File: src/rtl/vga_fill_ctrl.sv
// Rectangle fill engine sharing a framebuffer write port with a CPU store path.
// Latency: CPU stores pass through combinationally; fill writes start the cycle after an accepted start.
// Backpressure: a CPU store wins the port and stalls the fill cursor for that cycle.

package vga_fill_pkg;
    // Memory-port control word shared by the CPU store path and the framebuffer port
    typedef struct packed {
        logic       memRead;
        logic       memWrite;
        logic [1:0] size;
        logic       signExt;
    } mem_ctrl_t;
endpackage

module vga_fill_ctrl
    import vga_fill_pkg::*;
#(
    parameter int WIDTH  = 80,
    parameter int HEIGHT = 120
) (
    input  logic        i_clk,
    input  logic        i_rst,
    input  logic [31:0] i_cpuAddr,
    input  logic [31:0] i_cpuData,
    input  mem_ctrl_t   i_cpuCtrl,
    input  logic        i_start,
    input  logic        i_abort,
    input  logic [6:0]  i_x0,
    input  logic [6:0]  i_x1,
    input  logic [6:0]  i_y0,
    input  logic [6:0]  i_y1,
    input  logic [3:0]  i_color,
    output logic [31:0] o_pxlAddr,
    output logic [31:0] o_pxlData,
    output mem_ctrl_t   o_ctrlVGA,
    output logic        o_busy,
    output logic        o_done,
    output logic        o_err
);

    typedef enum logic [1:0] {
        IDLE = 2'd0,
        FILL = 2'd1,
        DONE = 2'd2
    } state_t;

    // Bounds widened to 8 bits so the compare against a 7-bit coordinate is exact
    localparam logic [7:0] W_LIM = 8'(WIDTH);
    localparam logic [7:0] H_LIM = 8'(HEIGHT);

    state_t     state;
    state_t     state_nxt;
    logic [6:0] x0_q;
    logic [6:0] x1_q;
    logic [6:0] y0_q;
    logic [6:0] y1_q;
    logic [3:0] color_q;
    logic [6:0] cx;
    logic [6:0] cy;
    logic       err_q;

    logic       start_ok;
    logic       start_acc;
    logic       start_rej;
    logic       fill_wr;
    logic       last_px;

    // Command qualification and the per-cycle fill-write decision
    always_comb begin
        start_ok  = (i_x0 <= i_x1) && ({1'b0, i_x1} < W_LIM) &&
                    (i_y0 <= i_y1) && ({1'b0, i_y1} < H_LIM);
        start_acc = (state == IDLE) && i_start && start_ok;
        start_rej = (state == IDLE) && i_start && !start_ok;
        // A CPU store or an abort suppresses the fill write and freezes the cursor
        fill_wr   = (state == FILL) && !i_cpuCtrl.memWrite && !i_abort && !i_rst;
        last_px   = (cx == x1_q) && (cy == y1_q);
    end

    // State register
    always_ff @(posedge i_clk or posedge i_rst) begin
        if (i_rst) begin
            state <= IDLE;
        end else begin
            state <= state_nxt;
        end
    end

    // Next-state logic
    always_comb begin
        state_nxt = state;
        case (state)
            IDLE: begin
                if (start_acc) begin
                    state_nxt = FILL;
                end
            end
            FILL: begin
                if (i_abort) begin
                    state_nxt = IDLE;
                end else if (fill_wr && last_px) begin
                    state_nxt = DONE;
                end
            end
            DONE:    state_nxt = IDLE;
            default: state_nxt = IDLE;
        endcase
    end

    // Latched rectangle, colour and raster cursor
    always_ff @(posedge i_clk or posedge i_rst) begin
        if (i_rst) begin
            x0_q    <= '0;
            x1_q    <= '0;
            y0_q    <= '0;
            y1_q    <= '0;
            color_q <= '0;
            cx      <= '0;
            cy      <= '0;
        end else if (start_acc) begin
            x0_q    <= i_x0;
            x1_q    <= i_x1;
            y0_q    <= i_y0;
            y1_q    <= i_y1;
            color_q <= i_color;
            cx      <= i_x0;
            cy      <= i_y0;
        end else if (fill_wr) begin
            // Row-major walk; the step past the final pixel is never used
            if (cx != x1_q) begin
                cx <= cx + 7'd1;
            end else begin
                cx <= x0_q;
                cy <= cy + 7'd1;
            end
        end
    end

    // Rejected start reported as a one-cycle pulse on the following cycle
    always_ff @(posedge i_clk or posedge i_rst) begin
        if (i_rst) begin
            err_q <= 1'b0;
        end else begin
            err_q <= start_rej;
        end
    end

    // Write-port mux: CPU first, then the fill engine, otherwise an all-zero idle word
    always_comb begin
        o_pxlAddr = '0;
        o_pxlData = '0;
        o_ctrlVGA = '0;
        if (i_cpuCtrl.memWrite) begin
            o_pxlAddr = i_cpuAddr;
            o_pxlData = i_cpuData;
            o_ctrlVGA = i_cpuCtrl;
        end else if (fill_wr) begin
            o_pxlAddr          = {17'b0, cy, 1'b0, cx};
            o_pxlData          = {24'b0, color_q, color_q};
            o_ctrlVGA.memWrite = 1'b1;
            o_ctrlVGA.size     = 2'b00;
        end
    end

    // Status flags derived from state so reset clears them at once
    always_comb begin
        o_busy = (state == FILL) || (state == DONE);
        o_done = (state == DONE);
        o_err  = err_q;
    end

endmodule

File: config.mk
export PLATFORM = asap7
export DESIGN_NAME = vga_fill_ctrl
export DESIGN_NICKNAME = d
export VERILOG_FILES = /design/src/rtl/vga_fill_ctrl.sv
export SDC_FILE = /design/constraint.sdc
export NUM_CORES = 1
export LEC_CHECK = 0
export ABC_AREA = 1
export BUFFER_PORTS_ARGS = -buffer_cell BUFx2_ASAP7_75t_R
export CAP_MARGIN = 20
export CORE_MARGIN = 1.2
export CORE_UTILIZATION = 50
export CORNER = TC
export DETAILED_ROUTE_END_ITERATION = 7
export PLACE_DENSITY = 0.79
export SYNTH_ARGS = -nofsm -noshare
export SYNTH_HDL_FRONTEND = slang
export SYNTH_SLANG_ARGS = --single-unit
export TNS_END_PERCENT = 100
File: constraint.sdc
# times in ps, capacitances in fF
create_clock -name i_clk -period 318 [get_ports i_clk]
set_clock_uncertainty 15 [all_clocks]
set_input_delay 31.8 -clock i_clk [delete_from_list [all_inputs] [get_ports i_clk]]
set_output_delay 31.8 -clock i_clk [all_outputs]
set_load 5 [all_outputs]
==> results of run 1 <==
[critical path: stages (launching register included)]
cell         delay (ps)
DFFASRHQNx1          66
INVx1                13
OR3x1                31
OR3x1                36
INVx2                23
BUFx6f               26
AO22x2               23
BUFx6f               20
[how the worst max path moves through the flow]
stage | slack (ps) | end | from | cells after the start
floorplan | 18 | cx[0]$_DFFE_PP0P_ | state[1]$_DFFE_PP0P_ | 8
global placement | 9 | x1_q[0]$_DFFE_PP0P_ | i_x1[5] | 10
detailed placement | 4 | x1_q[1]$_DFFE_PP0P_ | i_x1[5] | 10
CTS | -26 | o_pxlAddr[4] | state[1]$_DFFE_PP0P_ | 7
global route | -36 | o_pxlAddr[1] | state[1]$_DFFE_PP0P_ | 7
finish | -25 | o_pxlData[4] | state[1]$_DFFE_PP0P_ | 7
[metal layers]
metal / vias to the layer above / routed length [um]
M6: 0 / 0
M7: - / 0
M4: 57 / 161
M3: 337 / 658
M2: 2400 / 542
M5: 0 / 52
M1: 1810 / -
[through the flow]
stage / utilization [%] / area, um^2 / hold slack, ps / total power, mW
6_report: 75.1 / 76.6 / 5.02 / 0.780
5_1_grt: 75.1 / 76.6 / 5.02 / 0.806
4_1_cts: 73.1 / 74.5 / 0.574 / 0.768
3_5_place_dp: 68.3 / 69.6 / 41.3 / 0.683
3_3_place_gp: 68.3 / 69.6 / 40.5 / 0.677
2_1_floorplan: - / 54.6 / 22.1 / 0.606
[report_power, final]
group          internal (mW)  switching, mW  leakage, nW  total, mW
combinational          0.228          0.191         54.3      0.418
sequential             0.228         0.0573         7.46      0.286
clock                 0.0205         0.0555        0.622     0.0760
total                  0.477          0.303         62.4      0.780
[kinds of logic (layout without fill, tap and decap cells)]
kind of cell / Yosys count / after routing / synth area share, %
adder cells (fa/ha/maj): 2 / 2 / 0.497
other: 1 / 42 / 0.0828
flip-flops: 42 / 42 / 30.1
AO/OA/AOI/OAI: 94 / 94 / 20.4
AND/OR/NAND/NOR: 159 / 159 / 30.5
buffers and inverters: 71 / 315 / 8.55
XOR/XNOR: 32 / 32 / 9.77
[area by class of cell]
cell class	instances	area, um^2	share of cell area (%)
multi-input cells	287	32.7	42.7
inverters	51	2.30	3.01
well taps	74	2.16	2.82
clock buffers	5	0.365	0.476
clock inverters	3	0.248	0.324
repair buffers	256	21.1	27.5
tie cells	42	1.84	2.40
flip-flops and latches	42	15.9	20.8
[flip-flops by register name (all words and copies together), names as in the netlist]
name     flops
cy           7
cx           7
x0_q         7
x1_q         7
y1_q         7
o_err        1
color_q      4
state        2
[cells in the mapped netlist (all sizes together), types with 2 or more instances]
library cell  count
NAND2            54
INV              51
AND2             50
DFFASRHQN        42
XOR2             26
NOR2             24
AO22             22
AOI21            20
BUF              20
OA21             19
NAND3            15
OAI21            14
AO21             13
AND3              8
XNOR2             6
OAI22             4
OR3               4
AOI22             2
MAJ               2
NOR3              2
[repair_timing]
item                                   4_1_cts  5_1_grt
cloned                                       0        2
endpoints found under the hold margin       36        2
resized for setup                           25       69
setup buffers                                4        3
setup endpoints to repair                   22       28
hold buffers                                48        2
pin swaps                                    2        5
==> flow_summary.ini, run 1 <==
[timing]
hold_viol_final = 0
setup_viol_count_final = 24
maxSlewViolCount = 0
worstMarginPinSlew_ps = 149
final.min_clock_period_ps = 343
fin_crit_sh_pct = 108
setup_slack_ps = -24.9
relSlewSlack_pct = 53.6
tns_ps = -515
rsz0062_at_grt = true
max_freq_mhz = 2920

[synthesis]
synth.distinct_cells = 33
ys_async_sr_fraction_pct = 100
seq_area_frac_synth_pct = 30.1
ys_ff_latch = 42
synth_area_um2 = 52.9
ys_top_cells_by_area = DFFASRHQNx1, AND2x2, XOR2x2
yosysTopAreaCell = DFFASRHQNx1
ys.flop_type = DFFASRHQNx1
synth_cells = 401
yosysWarnings = 1
yosys.area.top_type_share_pct = 30.1
synth_area_per_cell_um2 = 0.132

[floorplanning]
ios = 177
coreArea_um2 = 102
die_w_um = 12.7
dieArea_um2 = 161
rows = 37
die_h_um = 12.7
initial_core_util_pct = 51.8

[hold_path]
whs_path_depth = 5
min_path_type = in -> reg
min_from = i_y0[4]
min_to = cy[4]$_DFFE_PP0P_

[setup_path]
rr_worst_depth = 10
worstPathRequired_ps = 271
critPathLaunchType = register
rr_endpoint = cy[2]$_DFFE_PP0P_
path_class = reg -> out
cp.arrival_ps = 296
crit_path_end_kind = output pin
crit_path_max_fanout = 8
r2r_slack_ps = -1
r2r-start = state[1]$_DFFE_PP0P_

[grt]
grt_pass1_vias = 4327
use_m4_pct = 3.30
grt_pass1_wl_mm = 2.16
busiest_layer = M2
m3_usage_pct = 20.2
grt_util_m2_pct = 23.8
gr-total-overflow = 0
grt_use_total_pct = 10.2
grt_max_degree = 70

[route]
dr.first_iter.drc_count = 58
vias = 4604
routedWlPerCell_um = 1.86
wl_mm = 1.42
via_per_inst = 6.06
ant_nets = 0
post-route-drc-count = 0
drt-pass1-iter-count = 3

[clocking]
cts.sinks = 42
clk_pin_slew_ps = 40
clk_path_buf_depth = 2
cts_htree_levels = 2
insertion_delay_ps = 57
cts_root_buf = BUFx2
cts_buffers = 5
cts_tree = built

[placed_design]
place_congestion = 0.537
port_buffers = 176
dp_slack_ps = 4.27
dp_hpwl_mm = 1.11
dpl.cell_count = 695

[pwr]
total_leakage_power_nw = 62.4
peakVddDrop_mv = 4.01
powerDensity_nw_per_um2 = 10200

[layout]
layout-drive-gt1-share_pct = 59.0
antenna_cells = 0
mostFrequentLayoutCell = BUFx2
mostFrequentLayoutCells = BUFx2, AND2x2, INVx1
final_nets = 790
layout.cells.non_filler = 760
fillerInstances = 528
area_growth_syn_to_layout_pct = 45.0

[outcome]
status = finished with violations
violations = setup timing

[job]
maxCapViolCount = 0
No activity file was read; power rests on OpenSTA's default activity.
==> inputs of run 2 (changes only) <==
CORE_UTILIZATION = 35   (was 50)
PLACE_DENSITY = 0.58   (was 0.79)
==> flow_summary.ini, run 2 (same netlist as run 1, synthesis figures left out) <==
[timing]
final.min_clock_period_ps = 341
maxSlewViolCount = 0
setup_viol_count_final = 22
worstMarginPinSlew_ps = 133
hold_viol_final = 0
tns_ps = -427
hold_ws_ps = 0.105
relSlewSlack_pct = 58.5
fin_crit_sh_pct = 107
max_freq_mhz = 2940
setup_slack_ps = -22.7
rsz0062_at_grt = true

[route]
drt-pass1-iter-count = 4
routedWlPerCell_um = 1.85
dr.first_iter.drc_count = 97
ant_nets = 0
post-route-drc-count = 0
via_per_inst = 5.77
vias = 4325
wl_mm = 1.39

[clocking]
clk_path_buf_depth = 2
cts_htree_levels = 2
insertion_delay_ps = 57
cts_buffers = 5
clk_pin_slew_ps = 25
cts_tree = built
cts_root_buf = BUFx4
cts.sinks = 42

[setup_path]
critPathLaunchType = register
cpPeakStageDelay_ps = 62
cp.arrival_ps = 294
crit_buf_inv = 4
crit_path_max_fanout = 17
path_class = reg -> out
crit_top_cell = OR3x1
path_cells = INVx1 > OR3x1 > OR3x1 > INVx2 > BUFx6f > AO22x1 > BUFx3
worstPathRequired_ps = 271
critPathSlowestCell = DFFASRHQNx1
crit_path_end_kind = output pin
path_delay_family = buffers and inverters

[grt]
gr-total-overflow = 0
use_m4_pct = 2.78
grt_use_total_pct = 7.78
busiest_layer = M2
grt_util_m2_pct = 18.2
m3_usage_pct = 14.9
grt_max_degree = 70
grt_pass1_wl_mm = 2.18
grt_pass1_vias = 4290

[placed_design]
placed_area_um2 = 70.2
place_congestion = 0.567
dp_slack_ps = 8.71
dpl.cell_count = 711
port_buffers = 176
dp_hpwl_mm = 1.16

[job]
maxCapViolCount = 0

[floorplanning]
die_h_um = 14.7
initial_core_util_pct = 36.5
coreArea_um2 = 145
rows = 44
dieArea_um2 = 216
ios = 177
die_w_um = 14.7

[pwr]
total_leakage_power_nw = 57.0
powerDensity_nw_per_um2 = 10600
peakVddDrop_mv = 2.64

[layout]
multi_input_area_um2 = 32.4
final_nets = 767
mostFrequentLayoutCell = BUFx2
fillerInstances = 720
regArea_um2 = 15.9
area_growth_syn_to_layout_pct = 39.8
layout-drive-gt1-share_pct = 54.7
layout.cells.non_filler = 750
mostFrequentLayoutCells = BUFx2, AND2x2, INVx1
fin_area_um2 = 73.9
antenna_cells = 0

[outcome]
status = finished with violations
violations = setup timing

[hold_path]
min_path_type = in -> reg
-- run 2: cell types whose count changed in the layout (fill, tap and decap cells not counted), sizes merged --
| cell | previous run | this run |
|---|---|---|
| BUF | 261 | 239 |
| INV | 54 | 52 |
-- run 2: path summary, 6_finish.rpt --
kind,start,to,slack (ps),cells past startpoint
max,state[1]$_DFFE_PP0P_,o_pxlData[6],-23,7
min,i_x0[0],cx[0]$_DFFE_PP0P_,0.1,4
max reg2reg,cx[2]$_DFFE_PP0P_,cx[0]$_DFFE_PP0P_,19,8
min reg2reg,x0_q[6]$_DFFE_PP0P_,x0_q[6]$_DFFE_PP0P_,40,1
max in group asynchronous,i_rst,x1_q[4]$_DFFE_PP0P_,251,3
min in group asynchronous,i_rst,color_q[3]$_DFFE_PP0P_,0.6,3
-- run 2: through the flow --
step	power [mW]	utilization [%]
6_report	0.780	51.0
5_1_grt	0.810	51.0
4_1_cts	0.783	50.7
3_5_place_dp	0.685	48.4
3_3_place_gp	0.682	48.4
2_1_floorplan	0.606	-
-- run 2: layout make-up --
| class | instances | area share (%) |
|---|---|---|
| tap | 88 | 3.47 |
| inverter | 51 | 3.12 |
| timing repair buffer | 233 | 24.5 |
| multi-input combinational | 287 | 43.9 |
| clock inverter | 1 | 0.0987 |
| sequential | 42 | 21.6 |
| clock buffer | 6 | 0.928 |
| tie | 42 | 2.49 |
-- run 2: what timing repair did --
| action | CTS | global route |
|---|---|---|
| resized for setup | 29 | 2 |
| pin swaps | 1 | 1 |
| setup buffers | 1 | 0 |
| setup endpoints to repair | 22 | 22 |
| endpoints found under the hold margin | 25 | 4 |
| hold buffers | 27 | 4 |
| gates cloned | 0 | 0 |
-- run 2: worst min-delay path, cell delays in order --
cell,delay [ps]
BUFx2,15
BUFx2,21
AOI21x1,14
NAND2x2,7
-- run 2: where the power goes --
group / leakage, nW / internal (mW) / switching, mW
Clock: 0.912 / 0.0404 / 0.0510
Combinational: 48.6 / 0.218 / 0.184
Sequential: 7.46 / 0.230 / 0.0569
-- run 2: metal layers --
layer | vias to the layer above | wire, um
M7 | - | 0
M6 | 0 | 0
M5 | 0 | 53
M4 | 48 | 179
M3 | 253 | 594
M2 | 2260 | 561
M1 | 1764 | -
